**config.mk**
```make
export PLATFORM = asap7
export DESIGN_NAME = tile_map_responder
export DESIGN_NICKNAME = d
export VERILOG_FILES = /design/src/rtl/tile_map_responder.sv
export SDC_FILE = /design/constraint.sdc
export NUM_CORES = 1
export LEC_CHECK = 0
export BUFFER_PORTS_ARGS = -buffer_cell BUFx2_ASAP7_75t_R
export CAP_MARGIN = 20
export CORE_ASPECT_RATIO = 1.25
export CORE_MARGIN = 2
export CORE_UTILIZATION = 50
export CORNER = TC
export DETAILED_ROUTE_END_ITERATION = 8
export PLACE_DENSITY = 0.7
export SLEW_MARGIN = 20
export SYNTH_ARGS = -nofsm -noshare
export SYNTH_HDL_FRONTEND = slang
export SYNTH_SLANG_ARGS = --single-unit
```
**constraint.sdc**
```tcl
# times in ps, capacitances in fF
create_clock -name clk -period 255 [get_ports clk]
set_input_delay 0 -clock clk [delete_from_list [all_inputs] [get_ports clk]]
set_output_delay 0 -clock clk [all_outputs]
set_load 3 [all_outputs]
```
**src/rtl/tile_map_responder.sv**
```systemverilog
// tile_map_responder: registered tile bit map with row loader and zero-latency solidity query
module tile_map_responder #(
  parameter int TILE_COLS  = 20,
  parameter int TILE_ROWS  = 15,
  parameter int TILE_SHIFT = 5
) (
  input  logic                 clk,
  input  logic                 reset,
  input  logic [9:0]           x,
  input  logic [9:0]           y,
  output logic                 blockType,
  input  logic                 load_start,
  input  logic [TILE_COLS-1:0] load_data,
  input  logic                 load_valid,
  output logic                 load_ready,
  output logic                 map_ready,
  output logic                 load_done
);
  localparam int RW = $clog2(TILE_ROWS);
  localparam int CW = $clog2(TILE_COLS);
  localparam int XL = TILE_COLS << TILE_SHIFT;
  localparam int YL = TILE_ROWS << TILE_SHIFT;
  typedef enum logic [1:0] {CLEAR, IDLE, LOAD} state_t;
  state_t               r_state, w_state_nxt;
  logic [RW-1:0]        r_cnt, w_cnt_nxt, w_row;
  logic [CW-1:0]        w_col;
  logic [TILE_COLS-1:0] r_map [TILE_ROWS];
  logic                 r_done, w_last, w_adv;
  // next state: CLEAR and LOAD both walk the row counter, CLEAR every cycle, LOAD on each handshake
  always_comb begin
    w_last      = r_cnt == RW'(TILE_ROWS - 1);
    w_adv       = r_state == CLEAR || (r_state == LOAD && load_valid);
    w_state_nxt = w_adv ? (w_last ? IDLE : r_state) : (r_state == IDLE && load_start) ? LOAD : r_state;
    w_cnt_nxt   = w_adv ? (w_last ? '0 : r_cnt + 1'b1) : (r_state == IDLE) ? '0 : r_cnt;
  end
  // state, row counter and the one-cycle done pulse
  always_ff @(posedge clk) begin
    if (reset) begin
      r_state <= CLEAR;
      r_cnt   <= '0;
      r_done  <= 1'b0;
    end else begin
      r_state <= w_state_nxt;
      r_cnt   <= w_cnt_nxt;
      r_done  <= r_state == LOAD && w_adv && w_last;
    end
  end
  // map rows: zeroed during CLEAR, filled from load_data during LOAD, untouched in IDLE
  always_ff @(posedge clk) begin
    for (int r = 0; r < TILE_ROWS; r++)
      if (!reset && w_adv && r_cnt == RW'(r))
        r_map[r] <= r_state == LOAD ? load_data : '0;
  end
  // query: anything off-map or while the map is not stable reads as solid
  always_comb begin
    w_col     = CW'(x >> TILE_SHIFT);
    w_row     = RW'(y >> TILE_SHIFT);
    blockType = r_state != IDLE || 32'(x) >= XL || 32'(y) >= YL || r_map[w_row][w_col];
  end
  assign load_ready = r_state == LOAD;
  assign map_ready  = r_state == IDLE;
  assign load_done  = r_done;
endmodule
```
# ---- After elaboration in Yosys (flattened, before gate mapping)
# Memory sizes are Yosys's and may differ from the RTL's.
# Index checks and enable logic that the tools add are counted.
dict set report word_totals {
  ram_bits 300
  wordCells 151
  reg_bits 7
  output_inout_bits 4
  mem_count 1
  input_bits 44
}
dict set report op_classes {
  n_mux 81
  magnitude_cmp 3
  n_reduce_logical 44
  n_eq_ne 18
  addsub 1
}
# name depth width rd rd_clocked_by_memory_dff wr line_no
set mem_list {}
lappend mem_list {r_map 15 20 1 0 1 27} ;# logic [TILE_COLS-1:0] r_map [TILE_ROWS];
# operator n
set ops {}
lappend ops {{two-way mux 20 bit} 15}
lappend ops {{OR reduction 20 bit} 14}
lappend ops {{two-way mux 4 bit} 17}
lappend ops {{two-way mux 1 bit} 45}
lappend ops {{equality test 4 bit, second input constant} 7}
lappend ops {{logical AND 1 bit} 20}
lappend ops {{equality test 4 x 3 -> 1 bit, second input constant} 4}
lappend ops {{greater-or-equal comparator 10 bit, second input constant} 1}
lappend ops {{greater-or-equal comparator 10 x 9 -> 1 bit, second input constant} 1}
lappend ops {{equality test 4 x 2 -> 1 bit, second input constant} 2}
lappend ops {{< comparator 5 x 6 -> 1 bit, second input constant} 1}
lappend ops {{two-way mux 2 bit} 3}
lappend ops {{binary-select mux 1 bit (select 5 bit)} 1}
lappend ops {{adder 4 x 1 -> 4 bit, second input constant} 1}
lappend ops {{equality test 4 x 1 -> 1 bit, second input constant} 1}
lappend ops {{logical NOT 4 bit} 1}
lappend ops {{logical OR 1 bit} 4}
lappend ops {{nonzero test 2 bit} 2}
lappend ops {{equality test 2 x 1 -> 1 bit, second input constant} 1}
lappend ops {{equality test 2 bit, second input constant} 1}
lappend ops {{logical NOT 2 bit} 1}
lappend ops {{inequality test 2 x 1 -> 1 bit, second input constant} 1}
lappend ops {{inequality test 2 bit, second input constant} 1}
lappend ops {{AND reduction 2 bit} 1}
lappend ops {{logical NOT 1 bit} 1}

# ---- Depth between registers and ports, before layout
# Gate-level depths: netlist of the first run.
dict set report depth {
  depth_word 22
  ltp_mapped 11
  ltp_nobuf 8
}

# ---- Least setup slack after synthesis of the first run
# No wires, ideal clock.
dict set report synth_path {
  kind {register -> output}
  start {mem r_map[7][3]}
  end {out blockType}
  setup_slack_ps -44.2
  arrival_time_ps 299.2
  path_buffers 0
  path_stages_with_launch 9
  cell_sequence {DFFHQNx1 > NAND2x1 > OA211x2 > OA21x2 > OR5x1 > OA211x2 > AO221x1 > AND5x1 > OR4x1}
}
dict set report synth_between {
  elab_chain_len 4
}
# item line_no
set synth_rtl {}
lappend synth_rtl {{start, declared} 27}
lappend synth_rtl {{memory read (15 x 20 bit)} n/a}
lappend synth_rtl {{binary-select mux 1 bit (select 5 bit)} 58} ;# blockType = r_state != IDLE || 32'(x) >= XL || 32'(y) >= YL || r_map[w_row][w_col];
lappend synth_rtl {{two-way mux 1 bit (implied by the code)} 58}
lappend synth_rtl {{logical OR 1 bit} 58}
lappend synth_rtl {{end, declared} 11} ;# output logic blockType,
# Every way passes these cells. The select of a mux whose other input is x is not followed.

# ---- Final worst setup path of the first run
dict set report layout_path {
  start {mem r_map[11][3]}
  end {out blockType}
}
# Same word-level chain as after synthesis.

==> results of run 1 <==
-- critical path: cells and delay by family, from the launching register on --
family	cells	cell delay, ps
and+or+nand+nor	4	116
DFF	1	60
AOI/OAI and AO/OA	4	133
buffers and inverters	1	26
-- layout make-up --
| class | instances | area, um^2 |
|---|---|---|
| clock buffer | 24 | 6.37 |
| clock inverter | 5 | 0.467 |
| fill | 1797 | 121 |
| inverter | 107 | 4.81 |
| multi-input combinational | 1086 | 117 |
| sequential | 307 | 89.5 |
| tap | 166 | 4.84 |
| timing repair buffer | 587 | 62.5 |
-- cell usage after synthesis (2+ instances only) --
| master | count |
|---|---|
| AOI21x1_ASAP7_75t_R | 5 |
| AOI211x1_ASAP7_75t_R | 10 |
| BUFx3_ASAP7_75t_R | 11 |
| OA33x2_ASAP7_75t_R | 4 |
| AO21x1_ASAP7_75t_R | 303 |
| AOI221x1_ASAP7_75t_R | 3 |
| AOI22x1_ASAP7_75t_R | 3 |
| AND2x2_ASAP7_75t_R | 41 |
| INVx1_ASAP7_75t_R | 104 |
| AO221x1_ASAP7_75t_R | 10 |
| NOR2x1_ASAP7_75t_R | 280 |
| OR3x1_ASAP7_75t_R | 12 |
| OA22x2_ASAP7_75t_R | 4 |
| AND4x1_ASAP7_75t_R | 9 |
| OR5x1_ASAP7_75t_R | 10 |
| BUFx6f_ASAP7_75t_R | 3 |
| OA21x2_ASAP7_75t_R | 55 |
| OAI21x1_ASAP7_75t_R | 8 |
| AND3x1_ASAP7_75t_R | 37 |
| OR2x2_ASAP7_75t_R | 19 |
| DFFHQNx1_ASAP7_75t_R | 307 |
| AO33x2_ASAP7_75t_R | 2 |
| OAI22x1_ASAP7_75t_R | 4 |
| NAND2x1_ASAP7_75t_R | 144 |
| BUFx2_ASAP7_75t_R | 122 |
| BUFx12f_ASAP7_75t_R | 2 |
| INVx2_ASAP7_75t_R | 2 |
| OA211x2_ASAP7_75t_R | 103 |
| OR4x1_ASAP7_75t_R | 17 |
-- cell families (layout without fill, tap and decap cells) --
kind of cell    Yosys count  count (layout)  share of synthesized area (%)
flops                   307             307                           43.0
compound gates          515             515                           25.1
buf+inv                 245             723                           7.48
simple gates            571             571                           24.4
-- where the power goes --
group | internal (mW) | switching [mW]
clock | 0.535 | 0.514
sequential | 1.73 | 0.120
combinational | 0.617 | 0.391
total | 2.88 | 1.02
-- how the worst max path moves through the flow --
stage | startpoint | end
after floorplan | r_map[7][18] | blockType
after global placement | y[5] | blockType
after detailed placement | y[5] | blockType
after CTS | r_map[11][3] | blockType
after global routing | r_map[13][3] | blockType
final | r_map[11][3] | blockType
-- state kept, by name, summed over array words and instances, names as in the netlist --
name,cells
r_map,300
r_state,2
r_cnt,4
load_done,1
-- what timing repair did --
action / in CTS / in global routing
cloned: 36 / 24
hold buffers: 55 / 0
setup buffers: 23 / 12
gates resized for setup: 196 / 228
pin swaps: 16 / 15
setup endpoints to repair: 239 / 304
hold endpoints to repair: 307 / 0
-- stage by stage --
step	util (%)	power [mW]	setup TNS (ps)	cells
final	70.3	3.91	-13133	2282
after global routing	70.3	3.97	-15219	2282
after CTS	66.7	3.82	-8642	2250
after detailed placement	60.3	2.74	-719	2108
after global placement	60.3	2.73	-473	2108
after floorplan	-	2.43	-2385	1638
-- routing by layer --
layer  global-route usage (%)  vias up  part of all wire [%]
M4                       1.92      164                    13
M3                       23.7     1290                    52
M6                          0        2                 0.050
M5                       1.92        4                   3.1
M7                          0        -                 0.083
M1                          -     6432                     -
M2                       23.9     9501                    32
==> PnR_summary.wiki, run 1 <==
{| class="wikitable"
! Metric !! Value
|-
| Die area || about 600 um^2
|-
| Number of design rule violations left after detail routing || 0
|-
| Worst path max stage delay || roughly 60 ps
|-
| Ratio of cells with drive above 1 in the final layout || around half
|-
| Most common cell after layout, fill and taps aside || BUFx3_ASAP7_75t_R
|-
| Highest Clock Rate || about 2.3 GHz
|-
| Aggregate routed wire length || about 6000 um
|-
| Kind of end point of the critical path || output pin
|-
| Path type of the worst setup path || flip-flop to output pin
|-
| Top cells by area, synth || DFFHQNx1_ASAP7_75t_R 43%, AO21x1_ASAP7_75t_R 13%, NOR2x1_ASAP7_75t_R 12%, NAND2x1_ASAP7_75t_R 6.1%, OA211x2_ASAP7_75t_R 5.8%
|-
| Sequential-to-total area share from yosys stat || 43.0%
|-
| Source-to-sink clock delay at the later pin of the worst-skew pair || 89 ps
|-
| Pin count of the biggest net entering global routing || 31
|-
| Antenna diode count || 0
|-
| Via count of the first global-routing pass || between 15000 and 20000
|-
| Total routing usage reported by global routing || a little over a tenth
|-
| CTS clk-pin slew, worst paths || slightly below 20 ps
|-
| Startpoint of the worst-slack reg-to-reg timing path || r_state[0]
|-
| Fraction of registers with async set/reset || 0%
|-
| Leading register cell type out of synthesis || DFFHQNx1_ASAP7_75t_R
|-
| Total number of H-tree levels || 1
|-
| Run status || finished, violations left
|-
| Final count of pins violating max slew || 0
|-
| Slowest-stage cell, CP || DFFHQNx1_ASAP7_75t_R
|-
| Final net count || between 2000 and 2500
|-
| First-pass detailed-route iteration total || 4
|-
| Worst Clk Skew || 8.52 ps
|-
| Crit path launch type || flip-flop
|-
| Setup repair after global routing missed its margin || yes
|-
| Post-Syn Area per Cell || approximately 0.13 um^2
|-
| Required time worst endpoint || 255 ps
|-
| Series of cell instances along the critical path || NAND2x1, OA211x2, OA21x2, OR5x1, OA211x2, AO221x1, AND5x1, OR4x1, BUFx3
|-
| Register-to-register path setup slack || -63 ps
|-
| Nets in the synthesized netlist || approximately 1700
|-
| Worst slack, placed || -90.8 ps
|-
| Global-route wire length before repair || 8280 um
|-
| Destination of the worst hold path || r_map[2][11]
|-
| Most frequent cells in the layout || 351 x BUFx3_ASAP7_75t_R, 306 x DFFHQNx1_ASAP7_75t_R, 303 x AO21x1_ASAP7_75t_R
|-
| Number of instances in the synthesized netlist || around 1600
|-
| Worst rel slew slack || between 60% and 70%
|-
| Clock buffer depth || 3
|-
| Cell type contributing the most total cell area after synthesis || DFFHQNx1_ASAP7_75t_R
|-
| Setup slack of the critical path after layout || -172 ps
|-
| CTS tree || done
|-
| Clock root buffer || BUFx8_ASAP7_75t_R
|-
| Global-route congestion overflow total || 0
|-
| Total non-filler cell area in the finished layout || 286 um^2
|-
| Initial Util || between 50% and 60%
|-
| Tightest Hold Check Type || primary input to flip-flop
|-
| Max rail drop VDD || 6.70 mV
|-
| Count of maximum capacitance violations || 0
|-
| Placed cell area || between 200 and 250 um^2
|-
| Register bit total from synthesis || about 300
|-
| Post-detail-place hpwl || ~3400 um
|-
| Leakage dissipation || 331 nW
|-
| Warnings, synthesis || 2
|-
| Worst hold start || load_data[11]
|-
| Worst reg2reg path endpoint || r_map[11][9]
|-
| Synth unique cells || 33
|-
| Post-route worst hold slack || roughly 6 ps
|-
| Mean number of vias per cell || 7.62
|-
| Area share of the largest cell type after synthesis || a little over two fifths
|-
| DIE HEIGHT || approximately 27 um
|-
| Worst-path fanout max || 2
|-
| Pwr per Cell Area || approximately 14000 mW/mm^2
|-
| Min cycle time layout || 427 ps
|-
| Violations in the final reports || setup timing
|-
| Transition at the pin with the smallest max-transition slack || 108 ps
|-
| Data arrival time at the worst-slack endpoint || ~430 ps
|-
| Number of nets with antenna violations after detailed routing || 0
|-
| Port Buf Inserts || 37
|-
| Final cycle utilization of the critical path || 168%
|-
| Die X || 22.2 um
|-
| M3 wire len || 3140 um
|-
| Boundary Pins || 48
|-
| Count of endpoints failing hold in the final timing report || 0
|-
| Gp weighted congestion || around 0.57
|-
| DR WL/cell || about 2.6 um
|-
| Clock sink count || ~300
|-
| Hold-critical path depth || 6
|-
| Wire length on M4 || 769 um
|-
| Library cell appearing most often on the critical path || OA211x2_ASAP7_75t_R
|-
| Depth of the worst register-to-register path || 9
|-
| M2 layer wirelength in the final routing || ~1900 um
|-
| Standard-cell rows || 83
|-
| Layout-stage area growth over the synthesis result || 37.5%
|-
| Final setup violating endpoints || ~300
|-
| Core area || 407 um^2
|-
| Cts bufs inserted || 17
|-
| Synthesized cell area || approximately 210 um^2
|-
| Initial DRC count || approximately 430
|-
| Via count || about 17000
|}
(Power assumes the default switching activity.)
==> run 2: changes to the inputs <==
ABC_AREA = 1   (was default)
CORE_ASPECT_RATIO = 1.4   (was 1.25)
==> run 2 against run 1 <==
Setup slack better by 84 ps. Via count shrank 4.0%. Global-route usage is 1.1 points lower. The flow still finishes with violations (setup timing). Combinational power down 27%. Sequential share of layout area increased by 1.0 points. Largest cell class unchanged. Clock power is 6% lower. Power fell by 8.6%. Synthesized area rose by 7.7%. Synthesized cell count up 7.0%. Clock skew fell by 0.81 ps.
==> PnR_summary.wiki, run 2 <==
{| class="wikitable"
! Metric !! Value
|-
| Run status || finished, violations left
|-
| Violations in the final reports || setup timing
|-
| Number of design rule violations left after detail routing || 0
|-
| Pwr per Cell Area || between 10000 and 15000 mW/mm^2
|-
| Final cycle utilization of the critical path || 135%
|-
| Gate power share || between 20% and 30%
|-
| Aggregate routed wire length || slightly above 6000 um
|-
| Path type of the worst setup path || flip-flop to output pin
|-
| Highest Clock Rate || 2.91 GHz
|-
| Synth top cells by count || 357 x AO21x1_ASAP7_75t_R, 328 x NOR2x1_ASAP7_75t_R, 307 x DFFHQNx1_ASAP7_75t_R
|-
| Top cells by area, synth || DFFHQNx1_ASAP7_75t_R 40%, AO21x1_ASAP7_75t_R 14%, NOR2x1_ASAP7_75t_R 13%, AOI21x1_ASAP7_75t_R 5.6%, NAND2x1_ASAP7_75t_R 4.5%
|-
| Die area || 636 um^2
|-
| Worst-path fanout max || 2
|-
| Largest register by flop count || r_map
|-
| Max FFs per register || 300
|-
| Total number of H-tree levels || 1
|-
| Port Buf Inserts || 37
|-
| Registers with the most flip-flops || r_map x300, r_cnt x4, r_state x2
|-
| Global-route wire length before repair || just under 8000 um
|-
| Global-route congestion overflow total || 0
|-
| Post-route worst hold slack || around 2.6 ps
|-
| Number of instances in the synthesized netlist || around 1800
|-
| Post-detail-place hpwl || between 3000 and 4000 um
|-
| Warnings, synthesis || 2
|-
| Initial Util || 50.6%
|-
| Share of power burned in the clock network || ~28%
|-
| Cell type contributing the most total cell area after synthesis || DFFHQNx1_ASAP7_75t_R
|-
| Min cycle time layout || roughly 340 ps
|-
| Required time worst endpoint || ~260 ps
|-
| Leakage dissipation || around 300 nW
|-
| Setup slack of the critical path after layout || -88.7 ps
|-
| Number of nets with antenna violations after detailed routing || 0
|-
| Synthesized cell area || around 220 um^2
|-
| Library cell with the highest instance count after synthesis || AO21x1_ASAP7_75t_R
|-
| Clock root buffer || BUFx8_ASAP7_75t_R
|-
| Register bit total from synthesis || ~310
|-
| Gp weighted congestion || ~0.58
|-
| Boundary Pins || between 40 and 50
|-
| Synth unique cells || 34
|-
| Final count of pins violating max slew || 0
|-
| Internal power component || 2.61 mW
|-
| Final net count || 2003
|-
| Register-to-register path setup slack || -48 ps
|-
| Flop pwr share || between 50% and 60%
|-
| Count of endpoints failing hold in the final timing report || 0
|-
| Worst Clk Skew || just under 8 ps
|-
| CTS tree || done
|-
| Post-Syn Area per Cell || around 0.13 um^2
|-
| Pin count of the biggest net entering global routing || 32
|-
| Layout-stage area growth over the synthesis result || 23.5%
|-
| Depth of the worst register-to-register path || 9
|-
| Tightest Hold Check Type || primary input to flip-flop
|-
| Leading register cell type out of synthesis || DFFHQNx1_ASAP7_75t_R
|-
| Initial DRC count || a little over 300
|-
| DR WL/cell || between 2 and 3 um
|-
| Antenna diode count || 0
|-
| Hold-critical path depth || 5
|-
| Kind of end point of the critical path || output pin
|-
| Most common cell after layout, fill and taps aside || AO21x1_ASAP7_75t_R
|-
| Transition at the pin with the smallest max-transition slack || between 90 and 100 ps
|-
| Ratio of cells with drive above 1 in the final layout || between 30% and 40%
|-
| Most frequent cells in the layout || 357 x AO21x1_ASAP7_75t_R, 306 x DFFHQNx1_ASAP7_75t_R, 167 x NOR2x1_ASAP7_75t_R
|-
| First-pass detailed-route iteration total || 4
|-
| Clock sink count || roughly 300
|-
| Overall power consumption || roughly 3.6 mW
|-
| DIE HEIGHT || roughly 29 um
|-
| Crit path launch type || flip-flop
|-
| Standard-cell rows || roughly 90
|-
| Clock buffer depth || 3
|-
| Max rail drop VDD || approximately 6.4 mV
|-
| Count of maximum capacitance violations || 0
|-
| Via count of the first global-routing pass || approximately 14000
|-
| Source-to-sink clock delay at the later pin of the worst-skew pair || 86 ps
|-
| Net load switching power || 956 uW
|-
| Sequential-to-total area share from yosys stat || 40.0%
|-
| Die X || roughly 22 um
|-
| Total routing usage reported by global routing || 9.60%
|-
| Via count || between 15000 and 20000
|-
| Area share of the largest cell type after synthesis || 40.0%
|-
| Final setup violating endpoints || approximately 300
|-
| CTS clk-pin slew, worst paths || about 21 ps
|-
| Core area || between 400 and 500 um^2
|-
| Setup repair after global routing missed its margin || yes
|-
| Fraction of power spent switching nets || 26.8%
|-
| Mean number of vias per cell || 7.76
|-
| Fraction of registers with async set/reset || 0%
|-
| Cts bufs inserted || 16
|-
| Data arrival time at the worst-slack endpoint || 344 ps
|-
| Nets in the synthesized netlist || about 1800
|-
| Worst rel slew slack || ~71%
|}
## run 2: logic make-up (layout without fill, tap and decap cells)
family,count (synthesis),count (layout),share of synthesized area (%)
compound gates,638,638,28.7
buf+inv,228,440,7.90
flops,307,307,40.0
simple gates,580,582,23.4
## run 2: power by group through the flow
stage / logic (mW) / registers [mW] / clock network, mW
2_1_floorplan: 0.550 / 1.86 / 0
3_3_place_gp: 0.624 / 1.87 / 0
3_5_place_dp: 0.632 / 1.87 / 0
4_1_cts: 0.660 / 1.82 / 0.983
5_1_grt: 0.760 / 1.86 / 1.02
6_report: 0.734 / 1.85 / 0.985
## run 2: area by class of cell
type / count / area (um^2)
Clock buffer: 26 / 6.20
Fill cell: 2090 / 166
Inverter: 80 / 3.73
Multi-Input combinational cell: 1220 / 129
Sequential cell: 307 / 89.5
Tap cell: 184 / 5.37
Timing Repair Buffer: 334 / 43.2
## run 2: path summary, 6_finish.rpt
kind | end | start
worst max-delay path | blockType | r_map[14][9]
worst min-delay path | r_map[12][17] | load_data[17]
worst max register to register | r_map[4][12] | r_state[0]
worst min register to register | r_map[14][18] | r_map[14][18]
## run 2: critical path, stage by stage, from the launching register on
cell and delay [ps]:
DFFHQNx1_ASAP7_75t_R 65, NAND2x1_ASAP7_75t_R 20, AND3x1_ASAP7_75t_R 29, AOI21x1_ASAP7_75t_R 13, AOI21x1_ASAP7_75t_R 17, AOI21x1_ASAP7_75t_R 18, NAND2x1_ASAP7_75t_R 15, NAND2x1_ASAP7_75t_R 11
AOI21x1_ASAP7_75t_R 14, AOI21x1_ASAP7_75t_R 12, OAI21x1_ASAP7_75t_R 16, BUFx3_ASAP7_75t_R 24
## run 2: metrics by stage
step / worst slack, ps / area, um^2 / cells / TNS (ps) / util, %
floorplan: -13.8 / 227 / 1753 / -3605 / -
global placement: -23.1 / 239 / 1992 / -495 / 54.0
detailed placement: -25.5 / 239 / 1992 / -737 / 54.0
CTS: -85.5 / 253 / 2088 / -6365 / 57.1
global route: -99.1 / 277 / 2151 / -12036 / 62.5
finish: -88.7 / 277 / 2151 / -10470 / 62.5
## run 2: what timing repair did
item,in CTS,in global routing
pin swaps,12,9
gates cloned,2,45
hold buffers,55,0
setup buffers,13,21
endpoints found under the setup margin,266,304
gates resized for setup,39,310
hold endpoints to repair,307,0
## run 2: layer usage
metal | global-route usage (%) | vias to the layer above | wire, um
M7 | 0.133 | - | 7
M6 | 0 | 2 | 1
M5 | 1.80 | 2 | 191
M4 | 1.30 | 91 | 693
M3 | 21.6 | 1150 | 3180
M2 | 21.3 | 9266 | 1990
M1 | - | 6179 | -
==> run 3: changes to the inputs <==
ABC_AREA = default   (was 1)
CAP_MARGIN = default   (was 20)
==> run 3 against run 2 <==
The run still ends with setup timing unresolved. First-iteration DRC count up 17%. Maximum frequency shrank 19%. Clock power barely moved. Utilization increased by 8.5 points. Sequential power hardly changed. Critical path depth is 2 lower. Clock skew grew 1.4 ps. Cell count increased by 7.0%. Sequential share of layout area down 1.5 points. Register-to-register slack got worse by 24 ps.
==> PnR_summary.wiki, run 3 (synthesized netlist as in run 1, its figures left out) <==
{| class="wikitable"
! Metric !! Value
|-
| Min cycle time layout || 424 ps
|-
| Worst Clk Skew || 9.14 ps
|-
| GRT Max-Usage Layer || M3
|-
| Hold-critical path depth || 6
|-
| M2 layer wirelength in the final routing || 1970 um
|-
| Total routing usage reported by global routing || 11.4%
|-
| Post-detail-place hpwl || about 3500 um
|-
| Clock sink count || roughly 310
|-
| M2 track demand over resource in global routing || 24.8%
|-
| Final setup violating endpoints || around 310
|-
| Ratio of cells with drive above 1 in the final layout || ~53%
|-
| Buffers and inverters on the worst path || 1
|-
| Register-to-register path setup slack || -72 ps
|-
| Die X || ~21 um
|-
| Clock buffer depth || 3
|-
| Violations in the final reports || setup timing
|-
| Library cell appearing most often on the critical path || OA211x2_ASAP7_75t_R
|-
| Slowest-stage cell, CP || DFFHQNx1_ASAP7_75t_R
|-
| Most common cell after layout, fill and taps aside || BUFx3_ASAP7_75t_R
|-
| Count of endpoints failing hold in the final timing report || 0
|-
| Count of maximum capacitance violations || 0
|-
| Standard-cell rows || 88
|-
| Run status || finished, violations left
|-
| Most frequent cells in the layout || 355 x BUFx3_ASAP7_75t_R, 306 x DFFHQNx1_ASAP7_75t_R, 303 x AO21x1_ASAP7_75t_R
|-
| Global-route wire length before repair || 8700 um
|-
| Mean number of vias per cell || between 7 and 8
|-
| Aggregate routed wire length || 6210 um
|-
| Final count of pins violating max slew || 0
|-
| Max rail drop VDD || between 6 and 7 mV
|-
| Registers with the most flip-flops || r_map x300, r_cnt x4, r_state x2
|-
| Pwr per Cell Area || about 13000 mW/mm^2
|-
| Setup repair after global routing missed its margin || yes
|-
| Antenna diode count || 0
|-
| DIE HEIGHT || ~28 um
|-
| Source-to-sink clock delay at the later pin of the worst-skew pair || between 80 and 90 ps
|-
| Number of design rule violations left after detail routing || 0
|-
| Clock root buffer || BUFx8_ASAP7_75t_R
|-
| Number of nets with antenna violations after detailed routing || 0
|-
| Max FFs per register || 300
|-
| Tightest Hold Check Type || primary input to flip-flop
|-
| Gp weighted congestion || between 0.5 and 0.6
|-
| Wire length on M4 || between 800 and 900 um
|-
| Crit path launch type || flip-flop
|-
| Leakage dissipation || around 340 nW
|-
| CTS tree || done
|-
| Routing usage on M3 || 25.5%
|-
| Series of cell instances along the critical path || NAND2x1, OA211x2, OA21x2, OR5x1, OA211x2, AO221x1, AND5x1, OR4x1, BUFx3
|-
| Core area || 408 um^2
|-
| Startpoint of the worst-slack reg-to-reg timing path || r_state[0]
|-
| Pin count of the biggest net entering global routing || 53
|-
| M3 wire len || between 3000 and 4000 um
|-
| Highest Clock Rate || roughly 2.4 GHz
|-
| Fillcell total || about 1800
|-
| Setup slack of the critical path after layout || -169 ps
|-
| Transition at the pin with the smallest max-transition slack || roughly 130 ps
|-
| DR WL/cell || 2.70 um
|-
| Die area || between 500 and 600 um^2
|-
| Worst-path fanout max || 2
|-
| Boundary Pins || between 40 and 50
|-
| Overall power consumption || about 3.9 mW
|-
| Cell type group with the largest total delay on the critical path || compound AO/OA/AOI/OAI gates
|-
| Required time worst endpoint || between 200 and 300 ps
|-
| Largest register by flop count || r_map
|-
| CTS clk-pin slew, worst paths || around 19 ps
|-
| Worst rel slew slack || 58.7%
|-
| Layout-stage area growth over the synthesis result || 39.4%
|-
| Worst slack, placed || -97.7 ps
|-
| Worst reg2reg path endpoint || r_map[13][1]
|-
| Destination of the worst hold path || load_done
|-
| Path type of the worst setup path || flip-flop to output pin
|-
| Via count || between 15000 and 20000
|-
| Final net count || around 2200
|-
| First-pass detailed-route iteration total || 4
|-
| Global-route congestion overflow total || 0
|-
| Data arrival time at the worst-slack endpoint || between 400 and 500 ps
|-
| Number of logic stages on the critical path including buffering || 9
|-
| Final cycle utilization of the critical path || 166%
|-
| Via count of the first global-routing pass || roughly 16000
|-
| Initial Util || 51.0%
|-
| Port Buf Inserts || 37
|-
| Worst hold start || load_valid
|-
| Cts bufs inserted || 17
|-
| Depth of the worst register-to-register path || 9
|-
| Worst path max stage delay || 59 ps
|-
| Kind of end point of the critical path || output pin
|-
| Total number of H-tree levels || 1
|-
| Initial DRC count || between 300 and 400
|-
| M4 usage || ~2.5%
|}
run 3: cell count changes in the layout (fill, tap and decap cells not counted), sizes merged, moves of 10 or more:
cell   change
INV       +31
NAND2     +30
OR5       +10
BUF      +261
AO21      -55
OR2       -19
OA211    +102
NAND3     -10
NOR2      -51
OR4       +16
OAI21     -77
AOI21    -103
run 3: power breakdown:
part	switching (mW)	internal, mW	total (mW)
clock network	0.512	0.492	1.00
logic	0.394	0.626	1.02
registers	0.119	1.73	1.85
total	1.02	2.85	3.87
run 3: per-stage QoR:
| stage | setup TNS, ps | hold slack, ps | cells | utilization (%) | instance area [um^2] |
|---|---|---|---|---|---|
| 2_1_floorplan | -2385 | -6.42 | 1638 | - | 213 |
| 3_3_place_gp | -1196 | 19.9 | 2130 | 60.4 | 247 |
| 3_5_place_dp | -1779 | 21.7 | 2130 | 60.4 | 247 |
| 4_1_cts | -9716 | 3.10 | 2281 | 67.8 | 277 |
| 5_1_grt | -15627 | 3.62 | 2302 | 71.0 | 290 |
| 6_report | -14615 | 6.23 | 2302 | 71.0 | 290 |
run 3: worst max path at each step:
stage                     end  slack [ps]         start
floorplan           blockType         -43  r_map[7][18]
global placement    blockType         -97          y[5]
detailed placement  blockType         -98          y[5]
CTS                 blockType        -166   r_map[6][3]
global route        blockType        -174   r_map[6][3]
finish              blockType        -169   r_map[6][3]
run 3: area by class of cell:
class | instances | area (um^2) | share of cell area, %
multi-input combinational | 1086 | 118 | 40.8
timing repair buffer | 597 | 65.4 | 22.6
sequential | 307 | 89.5 | 30.9
clock inverter | 5 | 0.671 | 0.231
tap | 176 | 5.13 | 1.77
inverter | 107 | 4.86 | 1.67
clock buffer | 24 | 5.92 | 2.04
run 3: repair_timing:
action	CTS	global route
resized for setup	265	200
setup endpoints to repair	257	308
cloned	40	11
setup buffers	30	16
pin swaps	16	25
hold buffers	53	0
endpoints found under the hold margin	307	0
run 3: worst register-to-register path: stages (launching register included):
cell	delay, ps
DFFHQNx1_ASAP7_75t_R	60
BUFx3_ASAP7_75t_R	23
OAI21x1_ASAP7_75t_R	12
OR2x2_ASAP7_75t_R	30
BUFx6f_ASAP7_75t_R	21
BUFx6f_ASAP7_75t_R	18
OR4x2_ASAP7_75t_R	66
BUFx12f_ASAP7_75t_R	35
NAND2x2_ASAP7_75t_R	23
OA21x2_ASAP7_75t_R	22
run 3: routing by layer:
metal | vias up | share of wire [%]
M6 | 0 | 0
M1 | 6452 | -
M4 | 108 | 13
M3 | 1312 | 53
M2 | 9778 | 32
M5 | 2 | 2.4
M7 | - | 0
